**config.mk**
```make
export PLATFORM = ihp-sg13g2
export DESIGN_NAME = sprite_move_engine
export DESIGN_NICKNAME = d
export VERILOG_FILES = /design/src/rtl/sprite_pkg.sv /design/src/rtl/frame_tick_gen.sv /design/src/rtl/sprite_move_engine.sv
export SDC_FILE = /design/constraint.sdc
export NUM_CORES = 1
export LEC_CHECK = 0
export BUFFER_PORTS_ARGS = -buffer_cell sg13g2_buf_2
export CORE_MARGIN = 17
export CORE_UTILIZATION = 60
export DETAILED_ROUTE_END_ITERATION = 10
export PLACE_DENSITY = 0.86
export SYNTH_ARGS = -nofsm -noshare
export SYNTH_HDL_FRONTEND = slang
export SYNTH_HIERARCHICAL = 1
export SYNTH_SLANG_ARGS = --single-unit
```
**constraint.sdc**
```tcl
create_clock -name clock -period 4.2 [get_ports clock]
set_clock_uncertainty 0.1 [all_clocks]
set_input_delay 0.42 -clock clock [delete_from_list [all_inputs] [get_ports clock]]
set_output_delay 0.42 -clock clock [all_outputs]
set_load 0.1 [all_outputs]
```
**src/rtl/sprite_pkg.sv**
```systemverilog
// rtl/sprite_pkg.sv - state encodings and colour constants for the sprite move engine
package sprite_pkg;

  typedef enum logic [2:0] {
    S_CLEAR,
    S_IDLE,
    S_ERASE,
    S_UPDATE,
    S_DRAW
  } state_t;

  localparam logic [2:0] COLOUR_WHITE = 3'b111;
  localparam logic [2:0] COLOUR_BLACK = 3'b000;

endpackage

```
**src/rtl/frame_tick_gen.sv**
```systemverilog
// rtl/frame_tick_gen.sv - free-running frame tick, one-cycle pulse every FRAME_DIV clocks
module frame_tick_gen #(
  parameter int FRAME_DIV = 833333
) (
  input  logic clock,
  input  logic reset,
  output logic tick
);

  localparam int CW = (FRAME_DIV > 1) ? $clog2(FRAME_DIV) : 1;

  logic [CW-1:0] count;

  always_ff @(posedge clock or posedge reset) begin
    if (reset) begin
      count <= CW'(FRAME_DIV - 1);
    end else if (count == '0) begin
      count <= CW'(FRAME_DIV - 1);
    end else begin
      count <= count - 1'b1;
    end
  end

  assign tick = (count == '0);

endmodule

```
**src/rtl/sprite_move_engine.sv**
```systemverilog
// rtl/sprite_move_engine.sv - clear screen, then erase/move/redraw a rectangular sprite every frame tick
module sprite_move_engine
  import sprite_pkg::*;
#(
  parameter int         SCREEN_W  = 160,
  parameter int         SCREEN_H  = 120,
  parameter int         X_W       = 8,
  parameter int         Y_W       = 7,
  parameter int         SPR_W     = 16,
  parameter int         SPR_H     = 2,
  parameter int         START_X   = 76,
  parameter int         START_Y   = 110,
  parameter int         STEP      = 1,
  parameter int         FRAME_DIV = 833333,
  parameter logic [2:0] FG_COLOUR = COLOUR_WHITE,
  parameter logic [2:0] BG_COLOUR = COLOUR_BLACK
) (
  input  logic           clock,
  input  logic           reset,
  input  logic           move_left,
  input  logic           move_right,
  input  logic           move_up,
  input  logic           move_down,
  output logic [X_W-1:0] x,
  output logic [Y_W-1:0] y,
  output logic [2:0]     colour,
  output logic           plot,
  output logic [X_W-1:0] pos_x,
  output logic [Y_W-1:0] pos_y,
  output logic           busy,
  output logic           overrun
);

  state_t         state, state_next;
  logic [X_W-1:0] col, col_last;
  logic [Y_W-1:0] row, row_last;
  logic           sweeping, sweep_last;
  logic           frame_tick;

  logic [X_W:0]   right_sum;
  logic [Y_W:0]   down_sum;
  logic [X_W-1:0] pos_x_next;
  logic [Y_W-1:0] pos_y_next;

  logic [X_W-1:0] pix_x_next;
  logic [Y_W-1:0] pix_y_next;
  logic [2:0]     colour_next;
  logic           plot_next;

  frame_tick_gen #(
    .FRAME_DIV(FRAME_DIV)
  ) u_frame_tick (
    .clock(clock),
    .reset(reset),
    .tick (frame_tick)
  );

  // CLEAR sweeps the whole screen; ERASE and DRAW sweep the sprite footprint.
  always_comb begin
    col_last = X_W'(SPR_W - 1);
    row_last = Y_W'(SPR_H - 1);
    if (state == S_CLEAR) begin
      col_last = X_W'(SCREEN_W - 1);
      row_last = Y_W'(SCREEN_H - 1);
    end
    sweeping   = (state == S_CLEAR) || (state == S_ERASE) || (state == S_DRAW);
    sweep_last = (col == col_last) && (row == row_last);
  end

  // Clamped move; sums are one bit wider so the clamp sees the true value.
  always_comb begin
    right_sum  = {1'b0, pos_x} + (X_W+1)'(STEP);
    down_sum   = {1'b0, pos_y} + (Y_W+1)'(STEP);
    pos_x_next = pos_x;
    pos_y_next = pos_y;
    if (move_right && !move_left) begin
      pos_x_next = (right_sum > (X_W+1)'(SCREEN_W - SPR_W)) ? X_W'(SCREEN_W - SPR_W)
                                                              : right_sum[X_W-1:0];
    end else if (move_left && !move_right) begin
      pos_x_next = (pos_x < X_W'(STEP)) ? '0 : pos_x - X_W'(STEP);
    end
    if (move_down && !move_up) begin
      pos_y_next = (down_sum > (Y_W+1)'(SCREEN_H - SPR_H)) ? Y_W'(SCREEN_H - SPR_H)
                                                             : down_sum[Y_W-1:0];
    end else if (move_up && !move_down) begin
      pos_y_next = (pos_y < Y_W'(STEP)) ? '0 : pos_y - Y_W'(STEP);
    end
  end

  always_comb begin
    state_next  = state;
    plot_next   = 1'b0;
    colour_next = BG_COLOUR;
    pix_x_next  = pos_x + col;
    pix_y_next  = pos_y + row;
    case (state)
      S_CLEAR: begin
        plot_next  = 1'b1;
        pix_x_next = col;
        pix_y_next = row;
        if (sweep_last) state_next = S_DRAW;
      end
      S_IDLE: begin
        if (frame_tick) state_next = S_ERASE;
      end
      S_ERASE: begin
        plot_next = 1'b1;
        if (sweep_last) state_next = S_UPDATE;
      end
      S_UPDATE: begin
        state_next = S_DRAW;
      end
      S_DRAW: begin
        plot_next   = 1'b1;
        colour_next = FG_COLOUR;
        if (sweep_last) state_next = S_IDLE;
      end
      default: begin
        state_next = S_CLEAR;
      end
    endcase
  end

  always_ff @(posedge clock or posedge reset) begin
    if (reset) begin
      state <= S_CLEAR;
    end else begin
      state <= state_next;
    end
  end

  always_ff @(posedge clock or posedge reset) begin
    if (reset) begin
      col     <= '0;
      row     <= '0;
      x       <= '0;
      y       <= '0;
      colour  <= BG_COLOUR;
      plot    <= 1'b0;
      pos_x   <= X_W'(START_X);
      pos_y   <= Y_W'(START_Y);
      busy    <= 1'b1;
      overrun <= 1'b0;
    end else begin
      x      <= pix_x_next;
      y      <= pix_y_next;
      colour <= colour_next;
      plot   <= plot_next;
      busy   <= (state_next != S_IDLE);
      if (frame_tick && (state != S_IDLE)) begin
        overrun <= 1'b1;
      end
      if (state == S_UPDATE) begin
        pos_x <= pos_x_next;
        pos_y <= pos_y_next;
      end
      // Counters wrap to zero on the last pixel, ready for the next sweep.
      if (sweeping) begin
        if (col == col_last) begin
          col <= '0;
          row <= (row == row_last) ? '0 : row + 1'b1;
        end else begin
          col <= col + 1'b1;
        end
      end else begin
        col <= '0;
        row <= '0;
      end
    end
  end

endmodule

```
==> impl_results.html, run 1 <==
<table>
<tr><th>Metric</th><th>Value</th></tr>
<tr><th colspan="2">Timing</th></tr>
<tr><td>Final Critical Period</td><td>1.60 ns</td></tr>
<tr><td>Setup TNS Final</td><td>0 ns</td></tr>
<tr><td>Setup WS post-layout</td><td>2.60 ns</td></tr>
<tr><td>Fin. Hold Viols</td><td>0</td></tr>
<tr><td>Headroom to the max-slew limit</td><td>83.0%</td></tr>
<tr><td>Unrepaired setup endpoints after global routing</td><td>no</td></tr>
<tr><td>Maximum operating frequency</td><td>0.627 GHz</td></tr>
<tr><td>Max-fanout violation count</td><td>1</td></tr>
<tr><td>Final setup violation count</td><td>0</td></tr>
<tr><td>Count of pins over their slew limit</td><td>0</td></tr>
<tr><td>Final worst path period share</td><td>38.0%</td></tr>
<tr><td>Slew @ Worst Pin</td><td>0.427 ns</td></tr>
<tr><th colspan="2">Power and ir drop</th></tr>
<tr><td>Total power density per cell area</td><td>162 nW/um^2</td></tr>
<tr><td>Reported leakage power</td><td>357 nW</td></tr>
<tr><td>Logic gate share of total power</td><td>4.0%</td></tr>
<tr><td>Largest vdd supply drop</td><td>0.00365 V</td></tr>
<tr><td>Internal Dissipation</td><td>1.21 mW</td></tr>
<tr><td>Switch share</td><td>16.1%</td></tr>
<tr><td>Portion of total power attributed to the clock network</td><td>33.0%</td></tr>
<tr><td>Net switching power</td><td>0.233 mW</td></tr>
<tr><td>Proportion of power drawn by flip-flops and latches</td><td>62.9%</td></tr>
<tr><th colspan="2">Job</th></tr>
<tr><td>Reported max-cap violation count</td><td>0</td></tr>
<tr><th colspan="2">Logic synthesis</th></tr>
<tr><td>Synthesized area per cell</td><td>15.1 um^2</td></tr>
<tr><td>Synth warn</td><td>4</td></tr>
<tr><td>Post-Synthesis Net Count</td><td>575</td></tr>
<tr><td>Share of Yosys cell area claimed by the top area cell type</td><td>41.0%</td></tr>
<tr><td>Dominant register cell in the synthesized netlist</td><td>dfrbpq_1</td></tr>
<tr><td>Top-count cell post-synth</td><td>dfrbpq_1</td></tr>
<tr><td>Number of instances in the synthesized netlist</td><td>569</td></tr>
<tr><td>Synth top area cells</td><td>dfrbpq_1 41%, xnor2_1 6.1%, nor2_1 5.1%, a21oi_1 3.7%, o21ai_1 3.6%</td></tr>
<tr><td>Top cells by instance count after synthesis</td><td>72 x dfrbpq_1, 61 x nor2_1, 41 x nand2_1, 36 x xnor2_1, 35 x a21oi_1</td></tr>
<tr><td>Summed instance area of the synthesized netlist</td><td>8610 um^2</td></tr>
<tr><td>Sequential element share of the synthesized area</td><td>41.0%</td></tr>
<tr><td>Synth unique cells</td><td>39</td></tr>
<tr><td>Yosys reg bits</td><td>72</td></tr>
<tr><td>Cell accounting for the most synthesized area</td><td>dfrbpq_1</td></tr>
<tr><th colspan="2">Detailed routing</th></tr>
<tr><td>Sum of Metal4 wire segment lengths after detailed routing</td><td>805 um</td></tr>
<tr><td>Number of antenna-violating nets in the routed design</td><td>0</td></tr>
<tr><td>Iteration count of the initial detailed-routing pass</td><td>4</td></tr>
<tr><td>Avg WL per Cell</td><td>24.0 um</td></tr>
<tr><td>Vias per inst</td><td>6.76</td></tr>
<tr><td>Via count</td><td>4167</td></tr>
<tr><td>DRC errors left</td><td>0</td></tr>
<tr><td>Number of DRC violations after detailed-routing iteration 0</td><td>334</td></tr>
<tr><td>Final wirelength</td><td>14800 um</td></tr>
<tr><td>WL Metal2</td><td>8160 um</td></tr>
<tr><td>Routed length on Metal3</td><td>5780 um</td></tr>
<tr><th colspan="2">Floorplanning</th></tr>
<tr><td>Total Die Area</td><td>23600 um^2</td></tr>
<tr><td>Area inside the core boundary</td><td>13900 um^2</td></tr>
<tr><td>Initial core utilization</td><td>61.7%</td></tr>
<tr><td>Boundary pin count</td><td>42</td></tr>
<tr><td>Number of cell rows</td><td>31</td></tr>
<tr><td>Die Width</td><td>154 um</td></tr>
<tr><td>Floorplan die height</td><td>154 um</td></tr>
<tr><td>Tap cell count</td><td>0</td></tr>
<tr><th colspan="2">Status</th></tr>
<tr><td>Run status</td><td>finished with violations</td></tr>
<tr><td>Violated checks</td><td>fanout limit</td></tr>
<tr><th colspan="2">Clock tree</th></tr>
<tr><td>Number of clock buffers inserted by TritonCTS</td><td>17</td></tr>
<tr><td>Clock insertion delay at the later pin of the skew report</td><td>0.33 ns</td></tr>
<tr><td>Quantity of hold-fixing buffers added after cts</td><td>0</td></tr>
<tr><td>Maximum number of buffers from clock root to sink</td><td>2</td></tr>
<tr><td>Clk slew on worst S/H paths</td><td>0.03 ns</td></tr>
<tr><td>H-tree lvl count</td><td>4</td></tr>
<tr><td>CTS resizes</td><td>0</td></tr>
<tr><td>CTS tree</td><td>built</td></tr>
<tr><td>CTS root buffer</td><td>buf_4</td></tr>
<tr><td>Post CTS Setup Buffer Count</td><td>0</td></tr>
<tr><td>TritonCTS Sinks</td><td>72</td></tr>
<tr><th colspan="2">Final layout</th></tr>
<tr><td>Total area of multi-input combinational cells</td><td>4190 um^2</td></tr>
<tr><td>Fraction of layout instances using a drive strength above 1</td><td>11.9%</td></tr>
<tr><td>Antenna fix cells</td><td>0</td></tr>
<tr><td>Final #Nets</td><td>616</td></tr>
<tr><td>Number of fill cells</td><td>716</td></tr>
<tr><td>Area taken by flip-flops and latches</td><td>3530 um^2</td></tr>
<tr><td>Area grow syn2layout</td><td>3.98%</td></tr>
<tr><th colspan="2">Global route</th></tr>
<tr><td>Vias in the first global route</td><td>3952</td></tr>
<tr><td>Maximum number of pins on one net before global-route repair</td><td>17</td></tr>
<tr><td>Gr busiest metal</td><td>Metal2</td></tr>
<tr><td>Initial antenna violation count</td><td>0</td></tr>
<tr><td>Global-route Metal4 utilization</td><td>0.348%</td></tr>
<tr><td>Global-route congestion overflow total</td><td>0</td></tr>
<tr><td>Metal2 Resource Use GR</td><td>23.7%</td></tr>
<tr><td>Metal3 global-route usage</td><td>12.1%</td></tr>
<tr><td>Total routing usage reported by global routing</td><td>8.68%</td></tr>
<tr><td>Global-route wire length before repair</td><td>24400 um</td></tr>
<tr><th colspan="2">Critical path</th></tr>
<tr><td>Crit path capture type</td><td>register</td></tr>
<tr><td>Critical path required time</td><td>4.30 ns</td></tr>
<tr><td>Worst path arrival time</td><td>1.69 ns</td></tr>
<tr><td>Worst setup path class</td><td>register to register</td></tr>
<tr><td>Startpoint types</td><td>register</td></tr>
<tr><td>Peak fanout along the critical path</td><td>8</td></tr>
<tr><th colspan="2">Placed design</th></tr>
<tr><td>Number of buffers inserted by port buffering</td><td>41</td></tr>
<tr><td>Post-placement worst setup slack</td><td>2.63 ns</td></tr>
<tr><td>HPWL after detailed placement</td><td>11300 um</td></tr>
<tr><td>Global placer's final weighted congestion</td><td>0.493</td></tr>
<tr><th colspan="2">Min path</th></tr>
<tr><td>Min-delay worst type</td><td>register to register</td></tr>
</table>
## path summary, 6_finish.rpt
check	cells after the start	slack, ns	from	endpoint
worst min-delay path	1	0.20	u_frame_tick/count[19]	u_frame_tick/count[19]
worst max-delay path	5	2.60	u_frame_tick/count[0]	u_frame_tick/count[11]
worst max register to register	5	2.60	u_frame_tick/count[0]	u_frame_tick/count[11]
max in group asynchronous	5	2.99	reset	col[3]
worst min register to register	1	0.20	u_frame_tick/count[19]	u_frame_tick/count[19]
min in group asynchronous	2	0.23	reset	row[2]
## state kept, by name, summed over array words and instances (netlist names)
| name | cells |
|---|---|
| busy | 1 |
| col | 8 |
| colour | 1 |
| overrun | 1 |
| plot | 1 |
| pos_x | 8 |
| pos_y | 7 |
| row | 7 |
| state | 3 |
| u_frame_tick/count | 20 |
| x | 8 |
| y | 7 |
## metrics by stage
step / instance area (um^2) / util (%) / total power [mW] / std cells / hold WS [ns]
final: 8950 / 64.2 / 1.45 / 616 / 0.198
after global placement: 8520 / 61.1 / 0.976 / 591 / 0.170
after detailed placement: 8520 / 61.1 / 0.978 / 591 / 0.184
after global routing: 8950 / 64.2 / 1.49 / 616 / 0.213
after CTS: 8950 / 64.2 / 1.46 / 616 / 0.198
after floorplan: 8610 / - / 0.967 / 569 / 0.157
## logic make-up after synthesis
logic type	share of synthesized area [%]
AND/OR/NAND/NOR	27.9
multiplexers	1.07
flip-flops	41.0
AO/OA/AOI/OAI	12.0
buffers and inverters	10.3
XOR/XNOR	7.76
## power groups by stage
stage | sequential [mW] | combinational (mW) | clock (mW)
after floorplan | 0.926 | 0.0410 | 0
after global placement | 0.920 | 0.0561 | 0
after detailed placement | 0.920 | 0.0582 | 0
after CTS | 0.911 | 0.0584 | 0.488
after global routing | 0.911 | 0.0637 | 0.519
final | 0.911 | 0.0586 | 0.479
## routing by layer
layer | share of wire [%] | vias up
Metal3 | 39 | 186
Metal5 | 0.14 | -
Metal2 | 55 | 1898
Metal4 | 5.4 | 3
Metal1 | - | 2080
## cells in the final DEF (no fill, tap or decap), drive strengths merged, types with 15 or more instances in the layout
cell and n:
a21oi 37, buf 94, dfrbpq 72, inv 37
nand2 41, nand2b 17, nand3 30, nand4 20
nor2 61, nor3 21, nor4 15, o21ai 34
xnor2 36
## critical path: stages (launching register included)
cell and delay [ns]:
dfrbpq_1 0.21, nor4_1 0.17, nand4_1 0.41, nor4_2 0.30, buf_1 0.21, a21oi_1 0.07
## cell type report
cell class	instances	share of cell area (%)
repair buffers	77	7.07
inverters	29	1.80
flip-flops and latches	72	39.4
clock inverters	8	0.486
clock buffers	17	4.38
multi-input cells	413	46.9
Note: power is estimated with default switching activity, not from simulation.
==> run 2, diff against run 1 <==
CORE_UTILIZATION = 55   (was 60)
PLACE_DENSITY = 0.83   (was 0.86)
clock period = 1.3 ns   (was 4.2 ns; I/O delays follow)
==> impl_results.html, run 2 (synthesis gave the netlist of run 1 again) <==
<table>
<tr><th>Metric</th><th>Value</th></tr>
<tr><th colspan="2">Status</th></tr>
<tr><td>Run status</td><td>finished with violations</td></tr>
<tr><td>Violated checks</td><td>fanout limit</td></tr>
<tr><th colspan="2">Critical path</th></tr>
<tr><td>Worst setup path class</td><td>register to register</td></tr>
<tr><td>Setup crit start</td><td>pos_x[1]</td></tr>
<tr><td>Critical path's largest stage delay</td><td>0.20 ns (-0.21 ns)</td></tr>
<tr><td>Critical path required time</td><td>1.40 ns (-2.90 ns)</td></tr>
<tr><td>Worst path arrival time</td><td>1.39 ns (-0.30 ns)</td></tr>
<tr><td>Startpoint types</td><td>register</td></tr>
<tr><td>Slowest cell on the critical path</td><td>dfrbpq_2</td></tr>
<tr><td>FF-to-FF Start</td><td>pos_x[1]</td></tr>
<tr><td>Peak fanout along the critical path</td><td>8 (unchanged)</td></tr>
<tr><td>Crit path capture type</td><td>register</td></tr>
<tr><td>Crit path cell chain</td><td>a22oi_1, or2_1, a221oi_1, buf_8, a21o_1, nand4_1, nor3_2</td></tr>
<tr><th colspan="2">Final layout</th></tr>
<tr><td>Area grow syn2layout</td><td>14.2%</td></tr>
<tr><td>Total area of multi-input combinational cells</td><td>4280 um^2 (+2.1%)</td></tr>
<tr><td>Number of fill cells</td><td>771 (+7.7%)</td></tr>
<tr><td>Area taken by flip-flops and latches</td><td>3560 um^2 (+1.0%)</td></tr>
<tr><td>Fraction of layout instances using a drive strength above 1</td><td>19.4% (+7.6 points)</td></tr>
<tr><td>Largest register by flop count</td><td>u_frame_tick/count</td></tr>
<tr><td>Flip-flop count of the largest register, all copies and words added</td><td>20 (unchanged)</td></tr>
<tr><td>Antenna fix cells</td><td>0 (unchanged)</td></tr>
<tr><td>Most frequent cells in the layout</td><td>103 x buf_1, 58 x nor2_1, 58 x buf_2, 52 x dfrbpq_1, 41 x nand2_1</td></tr>
<tr><td>Most common cell after layout, fill and taps aside</td><td>buf_1</td></tr>
<tr><td>Final #Nets</td><td>699 (+13%)</td></tr>
<tr><th colspan="2">Timing</th></tr>
<tr><td>Unrepaired setup endpoints after global routing</td><td>yes</td></tr>
<tr><td>Worst hold margin</td><td>0.0522 ns (-0.146 ns)</td></tr>
<tr><td>Final Critical Period</td><td>1.28 ns (-0.311 ns)</td></tr>
<tr><td>Max-fanout violation count</td><td>1 (unchanged)</td></tr>
<tr><td>Count of pins over their slew limit</td><td>0 (unchanged)</td></tr>
<tr><td>Headroom to the max-slew limit</td><td>90.4% (+7.4 points)</td></tr>
<tr><td>Final worst path period share</td><td>98.8% (+61 points)</td></tr>
<tr><td>Slew @ Worst Pin</td><td>0.240 ns (-0.187 ns)</td></tr>
<tr><td>Maximum operating frequency</td><td>0.778 GHz (+24%)</td></tr>
<tr><td>Final setup violation count</td><td>0 (unchanged)</td></tr>
<tr><td>Fin. Hold Viols</td><td>0 (unchanged)</td></tr>
<tr><th colspan="2">Min path</th></tr>
<tr><td>Hold Startpoint</td><td>move_up</td></tr>
<tr><td>Min-delay worst type</td><td>input pin to register</td></tr>
<tr><th colspan="2">Floorplanning</th></tr>
<tr><td>Number of cell rows</td><td>32 (+3.2%)</td></tr>
<tr><td>Die Width</td><td>159 um (+3.5%)</td></tr>
<tr><td>Floorplan die height</td><td>159 um (+3.5%)</td></tr>
<tr><td>Tap cell count</td><td>0 (unchanged)</td></tr>
<tr><td>Area inside the core boundary</td><td>15100 um^2 (+8.2%)</td></tr>
<tr><td>Initial core utilization</td><td>57.0% (-4.7 points)</td></tr>
<tr><td>Total Die Area</td><td>25300 um^2 (+7.1%)</td></tr>
<tr><td>Boundary pin count</td><td>42 (unchanged)</td></tr>
<tr><th colspan="2">Global route</th></tr>
<tr><td>Global-route congestion overflow total</td><td>0 (unchanged)</td></tr>
<tr><td>Maximum number of pins on one net before global-route repair</td><td>17 (unchanged)</td></tr>
<tr><td>Initial antenna violation count</td><td>0 (unchanged)</td></tr>
<tr><td>Global-route wire length before repair</td><td>25000 um (+2.7%)</td></tr>
<tr><td>Vias in the first global route</td><td>4207 (+6.5%)</td></tr>
<tr><td>Total routing usage reported by global routing</td><td>8.25% (-0.43 points)</td></tr>
<tr><th colspan="2">Power and ir drop</th></tr>
<tr><td>Reported leakage power</td><td>386 nW (+8.1%)</td></tr>
<tr><td>Sum of internal, switching and leakage power</td><td>4.82 mW (+230%)</td></tr>
<tr><td>Largest vdd supply drop</td><td>0.00848 V (+130%)</td></tr>
<tr><td>Total power density per cell area</td><td>490 nW/um^2 (+200%)</td></tr>
<tr><th colspan="2">Detailed routing</th></tr>
<tr><td>Final wirelength</td><td>15600 um (+5.3%)</td></tr>
<tr><td>DRC errors left</td><td>0 (unchanged)</td></tr>
<tr><td>WL Metal2</td><td>8640 um (+5.8%)</td></tr>
<tr><td>Via count</td><td>4427 (+6.2%)</td></tr>
<tr><td>Number of DRC violations after detailed-routing iteration 0</td><td>305 (-8.7%)</td></tr>
<tr><td>Sum of Metal4 wire segment lengths after detailed routing</td><td>600 um (-25%)</td></tr>
<tr><td>Avg WL per Cell</td><td>22.0 um (-8.1%)</td></tr>
<tr><td>Number of antenna-violating nets in the routed design</td><td>0 (unchanged)</td></tr>
<tr><td>Vias per inst</td><td>6.27 (-7.3%)</td></tr>
<tr><td>Iteration count of the initial detailed-routing pass</td><td>5 (+1)</td></tr>
<tr><td>Routed length on Metal3</td><td>6320 um (+9.2%)</td></tr>
<tr><th colspan="2">Placed design</th></tr>
<tr><td>Number of buffers inserted by port buffering</td><td>41 (unchanged)</td></tr>
<tr><td>HPWL after detailed placement</td><td>11500 um (+2.4%)</td></tr>
<tr><td>Global placer's final weighted congestion</td><td>0.477 (-3.3%)</td></tr>
<tr><th colspan="2">Clock tree</th></tr>
<tr><td>H-tree lvl count</td><td>4 (unchanged)</td></tr>
<tr><td>CTS tree</td><td>built</td></tr>
<tr><td>TritonCTS Sinks</td><td>72 (unchanged)</td></tr>
<tr><td>CTS root buffer</td><td>buf_4</td></tr>
<tr><td>Maximum number of buffers from clock root to sink</td><td>2 (unchanged)</td></tr>
<tr><td>Clock insertion delay at the later pin of the skew report</td><td>0.33 ns (about the same)</td></tr>
<tr><td>Number of clock buffers inserted by TritonCTS</td><td>17 (unchanged)</td></tr>
<tr><td>Clk slew on worst S/H paths</td><td>0.04 ns (about the same)</td></tr>
<tr><th colspan="2">Job</th></tr>
<tr><td>Reported max-cap violation count</td><td>0 (unchanged)</td></tr>
</table>
[run 2: per-stage QoR]
stage,utilization [%],TNS [ns],area [um^2],instances,setup slack (ns)
final,65.1,0,9830,706,0.0155
after global routing,65.1,-0.353,9830,706,-0.0691
after CTS,63.5,-0.0000837,9590,687,-0.0000837
after detailed placement,60.0,-0.00979,9060,653,-0.00979
after global placement,60.0,0,9060,653,0.00690
after floorplan,-,-0.415,8660,569,-0.0985
[run 2: path summary, 6_finish.rpt]
kind | slack (ns) | cells past startpoint | end
setup reg to reg | 0.02 | 7 | x[6]
setup / recovery | 0.02 | 7 | x[6]
hold / removal | 0.05 | 4 | pos_y[2]
hold reg to reg | 0.17 | 1 | state[1]
max in group asynchronous | 0.31 | 5 | x[3]
min in group asynchronous | 0.36 | 3 | y[1]
[run 2: report_power, final]
| part | total [mW] | switching [mW] | internal (mW) |
|---|---|---|---|
| Clock | 1.66 | 0.650 | 1.01 |
| Combinational | 0.214 | 0.148 | 0.0653 |
| Sequential | 2.95 | 0.00987 | 2.94 |
| Total | 4.82 | 0.809 | 4.01 |
[run 2: what timing repair did]
item                       4_1_cts  5_1_grt
hold endpoints to repair         6        0
resized for setup                5       31
pin swaps                        3       26
setup buffers                    1       19
setup endpoints to repair        8       33
hold buffers                     1        0
[run 2: layout make-up]
cell class,count,area share [%]
Clock inverter,8,0.443
Clock buffer,24,4.50
Multi-Input combinational cell,413,43.6
Timing Repair Buffer,160,13.5
Sequential cell,72,36.2
Inverter,29,1.73
[run 2: worst max-delay path, delay by kind of cell (launching register included)]
kind | cells | cell delay (ns)
flip-flops | 1 | 0.20
AND/OR/NAND/NOR | 3 | 0.35
AO/OA/AOI/OAI | 3 | 0.36
buffers and inverters | 1 | 0.14
[run 2: per-layer routing]
layer,up-vias,GRT usage [%],part of all wire [%]
Metal5,-,0,0.045
Metal4,2,0,3.9
Metal3,152,12.1,41
Metal2,2014,22.1,56
Metal1,2259,-,-
